<file path="src/rtl/uart_mmio.sv">
// Memory-mapped UART front end: TX/RX byte FIFOs behind DATA/STATUS/CTRL registers plus a level irq.
// Latency: bus response 1 cycle after acceptance; bus write reaches tx_valid 1 cycle after acceptance.
// Backpressure: one outstanding bus request (req_ready = !rsp_valid); rx_ready drops when RX FIFO is full.

module uart_fifo #(
    parameter int WIDTH = 8,
    parameter int DEPTH = 16
) (
    input  logic                     clk,
    input  logic                     rst,
    input  logic                     wr_vld,
    input  logic [WIDTH-1:0]         wr_dat,
    input  logic                     rd_rdy,
    output logic [WIDTH-1:0]         rd_dat,
    output logic [$clog2(DEPTH):0]   count,
    output logic                     full,
    output logic                     empty
);
    localparam int AW = $clog2(DEPTH);
    localparam int CW = AW + 1;

    logic [WIDTH-1:0] mem [DEPTH];
    logic [AW-1:0]    wr_ptr;
    logic [AW-1:0]    rd_ptr;
    logic             do_wr;
    logic             do_rd;

    // Full/empty come from the registered count, so a same-cycle pop never frees room for a push.
    assign full   = (count == CW'(DEPTH));
    assign empty  = (count == '0);
    assign do_wr  = wr_vld && !full;
    assign do_rd  = rd_rdy && !empty;
    assign rd_dat = mem[rd_ptr];

    always_ff @(posedge clk) begin
        if (rst) begin
            wr_ptr <= '0;
            rd_ptr <= '0;
            count  <= '0;
        end else begin
            if (do_wr) wr_ptr <= wr_ptr + AW'(1);
            if (do_rd) rd_ptr <= rd_ptr + AW'(1);
            count <= count + CW'(do_wr) - CW'(do_rd);
        end
    end

    always_ff @(posedge clk) begin
        if (do_wr) mem[wr_ptr] <= wr_dat;
    end
endmodule

module uart_mmio #(
    parameter int DATA_BITS = 8,
    parameter int TX_DEPTH  = 16,
    parameter int RX_DEPTH  = 16
) (
    input  logic                 clk,
    input  logic                 rst,
    input  logic                 req_valid,
    output logic                 req_ready,
    input  logic                 req_we,
    input  logic [3:0]           req_addr,
    input  logic [31:0]          req_wdata,
    output logic                 rsp_valid,
    input  logic                 rsp_ready,
    output logic [31:0]          rsp_rdata,
    output logic [DATA_BITS-1:0] tx_data,
    output logic                 tx_valid,
    input  logic                 tx_ready,
    input  logic [DATA_BITS-1:0] rx_data,
    input  logic                 rx_valid,
    output logic                 rx_ready,
    output logic                 irq
);
    localparam int TCW = $clog2(TX_DEPTH) + 1;
    localparam int RCW = $clog2(RX_DEPTH) + 1;

    typedef enum logic [1:0] {
        REG_DATA   = 2'd0,
        REG_STATUS = 2'd1,
        REG_CTRL   = 2'd2,
        REG_RSVD   = 2'd3
    } reg_sel_t;

    typedef struct packed {
        logic [7:0] rsvd_hi;
        logic [7:0] rx_count;
        logic [7:0] tx_count;
        logic [2:0] rsvd_lo;
        logic       tx_drop;
        logic       rx_full;
        logic       rx_empty;
        logic       tx_empty;
        logic       tx_full;
    } status_t;

    logic                 acc;
    reg_sel_t             sel;
    logic                 data_wr;
    logic                 data_rd;
    logic                 tx_full;
    logic                 tx_empty;
    logic [TCW-1:0]       tx_count;
    logic                 rx_full;
    logic                 rx_empty;
    logic [RCW-1:0]       rx_count;
    logic [DATA_BITS-1:0] rx_head;
    logic [2:0]           ctrl;
    logic                 tx_drop;
    status_t              status;
    logic [31:0]          rd_mux;
    logic                 unused_ok;

    assign req_ready = !rsp_valid;
    assign acc       = req_valid && req_ready;
    assign sel       = reg_sel_t'(req_addr[3:2]);
    assign data_wr   = acc && req_we && (sel == REG_DATA);
    assign data_rd   = acc && !req_we && (sel == REG_DATA);
    assign tx_valid  = !tx_empty;
    assign rx_ready  = !rx_full;
    assign unused_ok = ^{req_addr[1:0], req_wdata};

    uart_fifo #(.WIDTH(DATA_BITS), .DEPTH(TX_DEPTH)) u_tx_fifo (
        .clk    (clk),
        .rst    (rst),
        .wr_vld (data_wr),
        .wr_dat (req_wdata[DATA_BITS-1:0]),
        .rd_rdy (tx_ready),
        .rd_dat (tx_data),
        .count  (tx_count),
        .full   (tx_full),
        .empty  (tx_empty)
    );

    // RX pushes are gated by rx_ready inside the FIFO, so nothing received is ever lost.
    uart_fifo #(.WIDTH(DATA_BITS), .DEPTH(RX_DEPTH)) u_rx_fifo (
        .clk    (clk),
        .rst    (rst),
        .wr_vld (rx_valid),
        .wr_dat (rx_data),
        .rd_rdy (data_rd),
        .rd_dat (rx_head),
        .count  (rx_count),
        .full   (rx_full),
        .empty  (rx_empty)
    );

    always_comb begin
        status          = '0;
        status.tx_full  = tx_full;
        status.tx_empty = tx_empty;
        status.rx_empty = rx_empty;
        status.rx_full  = rx_full;
        status.tx_drop  = tx_drop;
        status.tx_count = 8'(tx_count);
        status.rx_count = 8'(rx_count);
        rd_mux          = '0;
        if (!req_we) begin
            unique case (sel)
                REG_DATA:   if (!rx_empty) rd_mux = {1'b1, 23'b0, 8'(rx_head)};
                REG_STATUS: rd_mux = status;
                REG_CTRL:   rd_mux = {29'b0, ctrl};
                REG_RSVD:   rd_mux = '0;
                default:    rd_mux = '0;
            endcase
        end
    end

    always_ff @(posedge clk) begin
        if (rst) begin
            rsp_valid <= 1'b0;
            rsp_rdata <= '0;
        end else if (acc) begin
            rsp_valid <= 1'b1;
            rsp_rdata <= rd_mux;
        end else if (rsp_ready) begin
            rsp_valid <= 1'b0;
        end
    end

    always_ff @(posedge clk) begin
        if (rst) begin
            ctrl    <= '0;
            tx_drop <= 1'b0;
            irq     <= 1'b0;
        end else begin
            if (acc && req_we && (sel == REG_CTRL)) ctrl <= req_wdata[2:0];
            if (data_wr && tx_full) begin
                tx_drop <= 1'b1;
            end else if (acc && req_we && (sel == REG_STATUS) && req_wdata[4]) begin
                tx_drop <= 1'b0;
            end
            irq <= (ctrl[0] && !rx_empty) || (ctrl[1] && tx_empty) || (ctrl[2] && tx_drop);
        end
    end
endmodule

</file>
<file path="config.mk">
export PLATFORM = asap7
export DESIGN_NAME = uart_mmio
export DESIGN_NICKNAME = d
export VERILOG_FILES = /design/src/rtl/uart_mmio.sv
export SDC_FILE = /design/constraint.sdc
export NUM_CORES = 1
export LEC_CHECK = 0
export BUFFER_PORTS_ARGS = -buffer_cell BUFx2_ASAP7_75t_R
export CAP_MARGIN = 0
export CORE_ASPECT_RATIO = 0.5
export CORE_MARGIN = 1.2
export CORE_UTILIZATION = 31
export CORNER = BC
export DETAILED_ROUTE_END_ITERATION = 10
export PLACE_DENSITY = 0.55
export REMOVE_ABC_BUFFERS = 1
export SLEW_MARGIN = 20
export SYNTH_ARGS = -nofsm -noshare
export SYNTH_HDL_FRONTEND = slang
export SYNTH_HIERARCHICAL = 1
export SYNTH_MINIMUM_KEEP_SIZE = 0
export SYNTH_SLANG_ARGS = --single-unit
</file>
<file path="constraint.sdc">
# times in ps, capacitances in fF
create_clock -name clk -period 740 [get_ports clk]
set_clock_uncertainty 15 [all_clocks]
set_input_delay 148 -clock clk [delete_from_list [all_inputs] [get_ports clk]]
set_output_delay 148 -clock clk [all_outputs]
set_load 5 [all_outputs]
</file>
Word level (Yosys, flattened, before mapping). Memory sizes are Yosys's and may differ from the RTL's. A register that Yosys moved wholly into a read port is not among the register bits. Cells that the tools add are included. Widths: inputs -> output; s select.

Add/subtract/negate cells: 8. Eq/ne operators: 5. Multiplexer cells: 15. Reductions and logical operators: 29.

Operators with widths (count): $pmux 32 s4 (1); $mux 32 (2); $add 4x1->4 const B (4); $logic_and 1x1->1 (16); $mux 4 (4); $add 5x1->5 (2); $eq 5x5->1 const B (2); $logic_not 5->1 (2); $sub 5x1->5 (2); $mux 1 (8); $logic_not 1->1 (6); $eq 2x2->1 const B (2); $reduce_bool 2->1 (2); $eq 2x1->1 const B (1); $logic_not 2->1 (1); $logic_or 1x1->1 (2).

Register bits after elaboration: 64. Bits in writable memories: 256. Input bits: 51. Output and inout port bits: 45. Memories: 2.

Memories: u_rx_fifo.mem (words 16, bits a word 8, rd ports 1, clocked after memory_dff 1, write ports 1, RTL line 22) `logic [WIDTH-1:0] mem [DEPTH];`; u_tx_fifo.mem (words 16, bits a word 8, rd ports 1, clocked after memory_dff 1, write ports 1, RTL line 22).

Logic depth before layout (Yosys ltp). Gate-level depths: netlist of run 1.

Depth after elaboration: 7. Mapped depth: 11. Mapped depth without buffers: 9.

Hierarchy. Netlist of run 1, hierarchy kept.

Modules (own cells, without submodules): uart_fifo at u_tx_fifo (instances 1, cells each 832, area each 101.448 um^2, sequential area each 42.282 um^2); uart_fifo at u_rx_fifo (instances 1, cells each 827, area each 101.229 um^2, sequential area each 42.282 um^2); uart_mmio (instances 1, cells each 157, area each 18.692 um^2, sequential area each 7.290 um^2).

Least setup slack after synthesis of run 1. OpenSTA, ideal clock, no wires.

Path kind: input to register. Start point: in req_valid. End point: reg u_tx_fifo.count[4]. Arrival: 370.0 ps. Setup slack: 340.0 ps. Stages on the path: 11. Cells stage by stage: AND2x4 > BUFx6f > AND4x2 > BUFx2 > INVx1 > OA211x2 > FAx1 > INVx1 > OR4x1 > AOI21x1 > OA21x2.

Cells in the longest elaborated chain, start to end: 6.

RTL lines: from (decl) (RTL line 59) `input logic req_valid,`; $logic_and 1x1->1 (RTL line 115) `assign acc = req_valid && req_ready;`; $logic_and 1x1->1 (2 in series) (RTL line 117) `assign data_wr = acc && req_we && (sel == REG_DATA);`; net data_wr (RTL line 99) `logic data_wr;`; $logic_and 1x1->1 (RTL line 31) `assign do_wr = wr_vld && !full;`; $add 5x1->5 (RTL line 43) `count <= count + CW'(do_wr) - CW'(do_rd);`; $sub 5x1->5 (RTL line 43); to (signal assigned) (RTL line 43); to (decl) (RTL line 15) `output logic [$clog2(DEPTH):0] count,`.

The timed path passes the listed nets, and every way through them passes these cells. A chain may end at the register's enable or synchronous reset.

==> impl_metrics.json, run 1 <==
{
  "setup_ws_ps": 245,
  "cts_tree": "built",
  "p_leak_nw": 153,
  "finalHoldViolCount": 0,
  "fillCellCount": 3349,
  "die_w_um": 40.2,
  "cap_violations": 0,
  "drive_gt1_share_pct": 18.3,
  "dp_slack_ps": 292,
  "die_h_um": 21.3,
  "grt_usage_pct": 6.92,
  "async_flop_share_pct": 0,
  "netlist_area_um2": 221,
  "cpPeakStageDelay_ps": 84,
  "critPathTopFamily": "flip-flops",
  "postSynthAreaPerCell_um2": 0.122,
  "cts.path.max_buffers": 3,
  "root_buffer": "BUFx8",
  "period_needed_ps": 495,
  "dpl.cell_count": 1922,
  "htree_num_levels": 1,
  "synth.area.top_cells": "DFFHQNx1 (41%), AO21x1 (10%), OA211x2 (7.3%)",
  "vias": 15300,
  "dr.pass1.iters": 4,
  "cts_buffers": 17,
  "dieArea_um2": 856,
  "ant_nets": 0,
  "diodes": 0,
  "power_per_cell_area_mw_per_mm2": 7180,
  "setup_viol": 0,
  "synthAdderAreaFrac_pct": 0.184,
  "fin_hold_ws_ps": 26.2,
  "worstSetupEndpointType": "output port",
  "stdcell_count": 1951,
  "status": "completed",
  "clock-sinks": 315,
  "grt_pass1_wl_um": 7650,
  "yosys.area.top_type": "DFFHQNx1",
  "drtIter0Drc": 387,
  "cp_cell_sequence": "BUFx3 -> NAND2x1 -> OA211x2 -> OR3x1 -> AND4x1 -> BUFx2",
  "grt_pass1_vias": 13500,
  "rsz0062_at_grt": "no",
  "tightest_slew_ps": 208,
  "wirelength_um": 5110,
  "ys_warn_count": 34,
  "post-cts-setup-buffers": 0,
  "critPathSlowestCell": "DFFHQNx2",
  "synth_cell_types": 38,
  "hold_buffers": 0,
  "grt_max_degree": 86,
  "synthFlopType": "DFFHQNx1",
  "core_um2": 703,
  "cts.reportedPaths.clkPinSlew_ps": 16,
  "slew_viol_final": 0,
  "synthSimpleGateAreaFrac_pct": 23.2,
  "fin_crit_sh_pct": 66.9,
  "gp_congestion": 0.548,
  "area_delta_synth_final_pct": 2.90,
  "io_buffers": 56,
  "worst_slew_margin_rel_pct": 34.9,
  "ir_drop_mv": 2.06,
  "overflow": 0,
  "rows": 69,
  "insertion_delay_ps": 67,
  "drc": 0,
  "worstSetupStartpointType": "register",
  "start_util_pct": 31.5,
  "io-pin-count": 96,
  "synth_comb_area_leader": "compound AO/OA/AOI/OAI gates",
  "final.setup.tns_ps": 0,
  "hold_path.class": "reg2reg",
  "ys_ff_latch": 315,
  "worstPathRequired_ps": 577,
  "crit_type": "reg2out",
  "wl_per_cell_um": 2.62,
  "post-synth-top-area-fraction_pct": 41.5,
  "synth_compound_area_share_pct": 24.1,
  "synthTopCellsByCount": "DFFHQNx1 (315), INVx1 (266), AO21x1 (264)",
  "synth_xor_xnor_area_share_pct": 0.724,
  "via_per_inst": 7.84,
  "hpwlAfterDp_um": 3160,
  "seq_area_frac_synth_pct": 41.5,
  "crit_buf_inv": 2,
  "final_net_count": 1822,
  "yosysMostFrequentCell": "DFFHQNx1",
  "path_max_fanout": 39,
  "max_freq_mhz": 2020,
  "cp.arrival_ps": 332,
  "syn_inst": 1816,
  "cts-resized-gates": 0
}
==> routing by layer <==
metal	part of all wire (%)	up-vias	track usage [%]	wire [um]
M7	0	-	0	0
M6	0	0	0	0
M5	2.7	2	1.20	138
M4	5.7	102	1.09	293
M3	48	694	13.9	2450
M2	44	8435	17.3	2220
M1	-	6064	-	-
==> per-stage QoR <==
stage	area [um^2]	util [%]	power, mW
after floorplan	211	-	1.14
after global placement	221	31.5	1.20
after detailed placement	221	31.5	1.20
after CTS	227	32.3	1.64
after global routing	228	32.4	1.68
final	228	32.4	1.63
==> cells by family (layout without fill, tap and decap cells) <==
logic type / after synthesis / count (layout)
and+or+nand+nor: 555 / 555
AOI/OAI and AO/OA: 518 / 518
buffers and inverters: 415 / 365
DFF: 315 / 315
xor gates and xnor gates: 10 / 10
adders and majority gates: 2 / 2
other: 1 / 13
==> worst register-to-register path: stages, from the launching register on <==
cell and delay, ps:
DFFHQNx1 102, INVx1 107, OA211x2 68, OR3x1 24, AND4x1 18, AO221x1 21, OA211x2 26
==> cell usage in the layout, fill, tap and decap left out, drive strengths merged <==
cell type	instances
BUF	94
AOI21	74
AND5	6
AO21	264
OR4	8
AOI221	3
AND2	36
OA222	1
TIELO	13
OR3	60
XNOR2	6
NAND2	170
OR2	6
AOI22	1
OR5	3
AND3	162
NAND3	8
NOR2	9
AOI211	6
FA	2
OA33	4
AND4	83
OA21	20
OA211	139
AO221	4
NOR3	4
OAI21	2
INV	271
DFFHQN	315
XOR2	4
==> final timing paths <==
kind / from / end / slack [ps] / cells after the start
setup reg to reg: register / rsp_rdata[3] / 357 / 6
hold / removal: u_rx_fifo/count[0] / u_rx_fifo/count[0] / 26 / 1
hold reg to reg: u_rx_fifo/count[0] / u_rx_fifo/count[0] / 26 / 1
setup / recovery: register / tx_data[4] / 245 / 6
==> final cells by class <==
class	instances	area, um^2	area share [%]
Multi-Input combinational cell	1085	107	46.8
Clock buffer	23	5.90	2.59
Inverter	266	11.6	5.11
Sequential cell	315	91.9	40.3
Clock inverter	5	0.408	0.179
Tie cell	13	0.569	0.250
Tap cell	173	5.04	2.21
Timing Repair Buffer	71	5.69	2.50
==> sequential cells by signal, indices dropped and copies added (netlist names), named ones only <==
register and cells:
ctrl 3, irq 1, rsp_rdata 19, rsp_valid 1
tx_drop 1, u_rx_fifo/count 5, u_rx_fifo/mem 128, u_rx_fifo/rd_ptr 4
u_rx_fifo/wr_ptr 4, u_tx_fifo/count 5, u_tx_fifo/mem 128, u_tx_fifo/rd_ptr 4
u_tx_fifo/wr_ptr 4
==> where the power goes <==
| part | switching, mW | internal [mW] | total (mW) |
|---|---|---|---|
| combinational | 0.218 | 0.184 | 0.402 |
| sequential | 0.0462 | 0.730 | 0.777 |
| clock | 0.231 | 0.225 | 0.456 |
No activity file was read; power rests on OpenSTA's default activity.
==> run 2: changes to the inputs <==
- clock period: 740 -> 478 ps (I/O delays scaled with it)
==> impl_metrics.json, run 2 (same netlist as run 1, synthesis figures left out) <==
{
  "wl_per_cell_um": 2.61,
  "ir_drop_mv": 3.41,
  "cts_tree": "built",
  "path_max_fanout": 24,
  "design_area_um2": 229,
  "area_delta_synth_final_pct": 3.52,
  "cts_buffers": 17,
  "final_net_count": 1830,
  "root_buffer": "BUFx8",
  "ff_latch_area_um2": 91.9,
  "via_per_inst": 7.84,
  "period_needed_ps": 413,
  "worstSetupStartpointType": "register",
  "grt_max_degree": 52,
  "drc": 0,
  "drtIter0Drc": 387,
  "hold_buffers": 0,
  "tightest_slew_ps": 189,
  "fillCellCount": 3222,
  "core_um2": 703,
  "wirelength_um": 5110,
  "top_regs": "u_rx_fifo/mem x128, u_tx_fifo/mem x128, rsp_rdata x19",
  "grt_usage_pct": 6.88,
  "finalHoldViolCount": 0,
  "io_buffers": 56,
  "vias": 15400,
  "dr.pass1.iters": 5,
  "power_per_cell_area_mw_per_mm2": 11300,
  "cts-resized-gates": 0,
  "io-pin-count": 96,
  "worstPathRequired_ps": 367,
  "rsz0062_at_grt": "no",
  "post-cts-setup-buffers": 0,
  "grt_pass1_wl_um": 7630,
  "rows": 69,
  "hpwlAfterDp_um": 3230,
  "grt_pass1_vias": 13500,
  "status": "completed",
  "clock-sinks": 315,
  "die_h_um": 21.3,
  "setup_viol": 0,
  "start_util_pct": 31.5,
  "cts.path.max_buffers": 3,
  "fin_hold_ws_ps": 26.4,
  "diodes": 0,
  "cp.arrival_ps": 303,
  "drive_gt1_share_pct": 18.8,
  "worst_slew_margin_rel_pct": 40.9,
  "crit_type": "reg2out",
  "max_freq_mhz": 2420,
  "final.setup.tns_ps": 0,
  "final_cell_mix": "DFFHQNx1 (313), INVx1 (266), AO21x1 (264)",
  "die_w_um": 40.2,
  "layout_commonest_cell": "DFFHQNx1",
  "overflow": 0,
  "p_leak_nw": 155,
  "hold_path.class": "reg2reg",
  "dpl.cell_count": 1931,
  "place_area_um2": 222,
  "fin_crit_sh_pct": 86.5,
  "dieArea_um2": 856,
  "gp_congestion": 0.550,
  "worstSetupEndpointType": "output port",
  "multiInputGateArea_um2": 107,
  "cap_violations": 0,
  "cts.reportedPaths.clkPinSlew_ps": 15,
  "stdcell_count": 1961,
  "ant_nets": 0,
  "insertion_delay_ps": 68,
  "slew_viol_final": 0,
  "htree_num_levels": 1,
  "power_mw": 2.59
}
## run 2: per-layer routing
metal,wire [um],share of wire [%],vias up,global-route usage [%]
M1,-,-,6082,-
M2,2270,44,8560,17.4
M3,2460,48,620,13.8
M4,264,5.2,106,0.960
M5,123,2.4,0,1.16
M6,0,0,0,0
M7,0,0,-,0
## run 2: critical path, stage by stage (launching register included)
cell and delay, ps:
DFFHQNx1 61, INVx1 57, OA211x2 50, OR3x1 26
AND4x1 19, BUFx2 21
## run 2: path summary, 6_finish.rpt
kind	start	end	slack, ps	cells after the start
hold reg to reg	u_rx_fifo/count[0]	u_rx_fifo/count[0]	26	1
setup / recovery	register	tx_data[4]	65	5
setup reg to reg	rsp_valid	u_tx_fifo/count[4]	160	9
hold / removal	u_rx_fifo/count[0]	u_rx_fifo/count[0]	26	1
## run 2: power by group
part	internal (mW)	switching (mW)	total, mW
clock	0.393	0.370	0.763
combinational	0.284	0.341	0.625
sequential	1.13	0.0713	1.20
## run 2: layout make-up
class                      count  area share (%)
clock inverter                 5           0.229
sequential                   315            40.1
clock buffer                  25            2.87
tap                          173            2.20
multi-input combinational   1085            46.5
inverter                     266            5.08
tie                           13           0.248
timing repair buffer          79            2.74
## run 2: per-stage QoR
step | setup WS [ps] | utilization (%)
final | 64.6 | 32.6
after CTS | 61.9 | 32.6
after floorplan | -41.5 | -
after global routing | 53.1 | 32.6
after detailed placement | 108 | 31.6
after global placement | 108 | 31.6
==> run 3: changes to the inputs <==
- CTS_CLUSTER_SIZE: default -> 14
- RECOVER_POWER: default -> 25
==> impl_metrics.json, run 3 (same netlist as run 1, synthesis figures left out) <==
{
  "power_per_cell_area_mw_per_mm2": 11800,
  "insertion_delay_ps": 74,
  "root_buffer": "BUFx8",
  "grt_usage_pct": 6.94,
  "cp_cell_sequence": "INVx1 -> OA211x2 -> OR3x1 -> AND4x1 -> BUFx2",
  "hpwlAfterDp_um": 3230,
  "tightest_slew_ps": 193,
  "final_net_count": 1839,
  "cts.reportedPaths.clkPinSlew_ps": 12,
  "wl_per_cell_um": 2.62,
  "die_w_um": 40.2,
  "power_mw": 2.73,
  "dr.pass1.iters": 4,
  "grt_pass1_wl_um": 7680,
  "cts.path.max_buffers": 3,
  "fillCellCount": 3233,
  "clock-sinks": 315,
  "drc": 0,
  "critPathSlowestCell": "DFFHQNx1",
  "ir_drop_mv": 3.81,
  "top_regs": "u_rx_fifo/mem x128, u_tx_fifo/mem x128, rsp_rdata x19",
  "core_um2": 703,
  "cap_violations": 0,
  "cpPeakStageDelay_ps": 59,
  "start_util_pct": 31.5,
  "setup_viol": 0,
  "hold_path.class": "reg2reg",
  "period_needed_ps": 417,
  "vias": 15400,
  "hold_buffers": 0,
  "io-pin-count": 96,
  "p_leak_nw": 156,
  "slew_viol_final": 0,
  "gp_congestion": 0.550,
  "layout_commonest_cell": "DFFHQNx1",
  "worst_slew_margin_rel_pct": 39.7,
  "path_max_fanout": 24,
  "cts_tree": "built",
  "dp_slack_ps": 108,
  "post-cts-setup-buffers": 0,
  "finalHoldViolCount": 0,
  "via_per_inst": 7.84,
  "worstSetupStartpointType": "register",
  "ant_nets": 0,
  "drtIter0Drc": 312,
  "fin_crit_sh_pct": 87.2,
  "cts-resized-gates": 0,
  "final_cell_mix": "DFFHQNx1 (313), INVx1 (266), AO21x1 (264)",
  "grt_pass1_vias": 13500,
  "crit_type": "reg2out",
  "status": "completed",
  "dieArea_um2": 856,
  "design_area_um2": 231,
  "worstSetupEndpointType": "output port",
  "cts_buffers": 26,
  "wirelength_um": 5150,
  "diodes": 0,
  "worstPathRequired_ps": 367,
  "cp.arrival_ps": 306,
  "grt_max_degree": 52,
  "fin_util_pct": 32.8,
  "place_area_um2": 222,
  "rows": 69,
  "max_freq_mhz": 2400,
  "setup_ws_ps": 61.2,
  "drive_gt1_share_pct": 19.0,
  "io_buffers": 56,
  "htree_num_levels": 1,
  "area_delta_synth_final_pct": 4.33,
  "rsz0062_at_grt": "no",
  "die_h_um": 21.3,
  "overflow": 0,
  "multiInputGateArea_um2": 107,
  "ff_latch_area_um2": 91.9
}
-- run 3: cell type report --
type	instances	area share [%]
clock buffer	37	3.88
clock inverter	1	0.0505
inverter	266	5.04
multi-input combinational	1085	46.1
sequential	315	39.8
tap	173	2.18
tie	13	0.246
timing repair buffer	79	2.70
-- run 3: final timing paths --
kind	start	endpoint	slack, ps	cells after the start
setup / recovery	register	tx_data[4]	61	5
hold / removal	u_rx_fifo/rd_ptr[2]	register	25	2
setup reg to reg	rsp_valid	u_tx_fifo/count[4]	139	9
hold reg to reg	u_rx_fifo/rd_ptr[2]	register	25	2
-- run 3: per-layer routing --
layer / wire length, um / up-vias / track usage [%]
M4: 291 / 121 / 1.00
M1: - / 6099 / -
M3: 2450 / 697 / 13.8
M2: 2280 / 8527 / 17.5
M6: 0 / 0 / 0
M7: 0 / - / 0
M5: 139 / 0 / 1.32
-- run 3: per-stage QoR --
step | setup TNS, ps | cells | hold slack, ps
floorplan | -166 | 1679 | 23.8
global route | 0 | 1969 | 23.4
detailed placement | 0 | 1931 | 25.8
CTS | 0 | 1969 | 24.3
finish | 0 | 1969 | 25.0
global placement | 0 | 1931 | 25.5
-- run 3: report_power, final --
group | leakage, nW | internal (mW) | switching, mW
Sequential | 49.4 | 1.14 | 0.0709
Combinational | 97.9 | 0.283 | 0.341
Clock | 8.82 | 0.516 | 0.386
-- run 3: critical path, delay by kind of cell, from the launching register on --
kind | cells | cell delay, ps
AOI/OAI and AO/OA | 1 | 51
buffers and inverters | 2 | 78
DFF | 1 | 59
and+or+nand+nor | 2 | 44
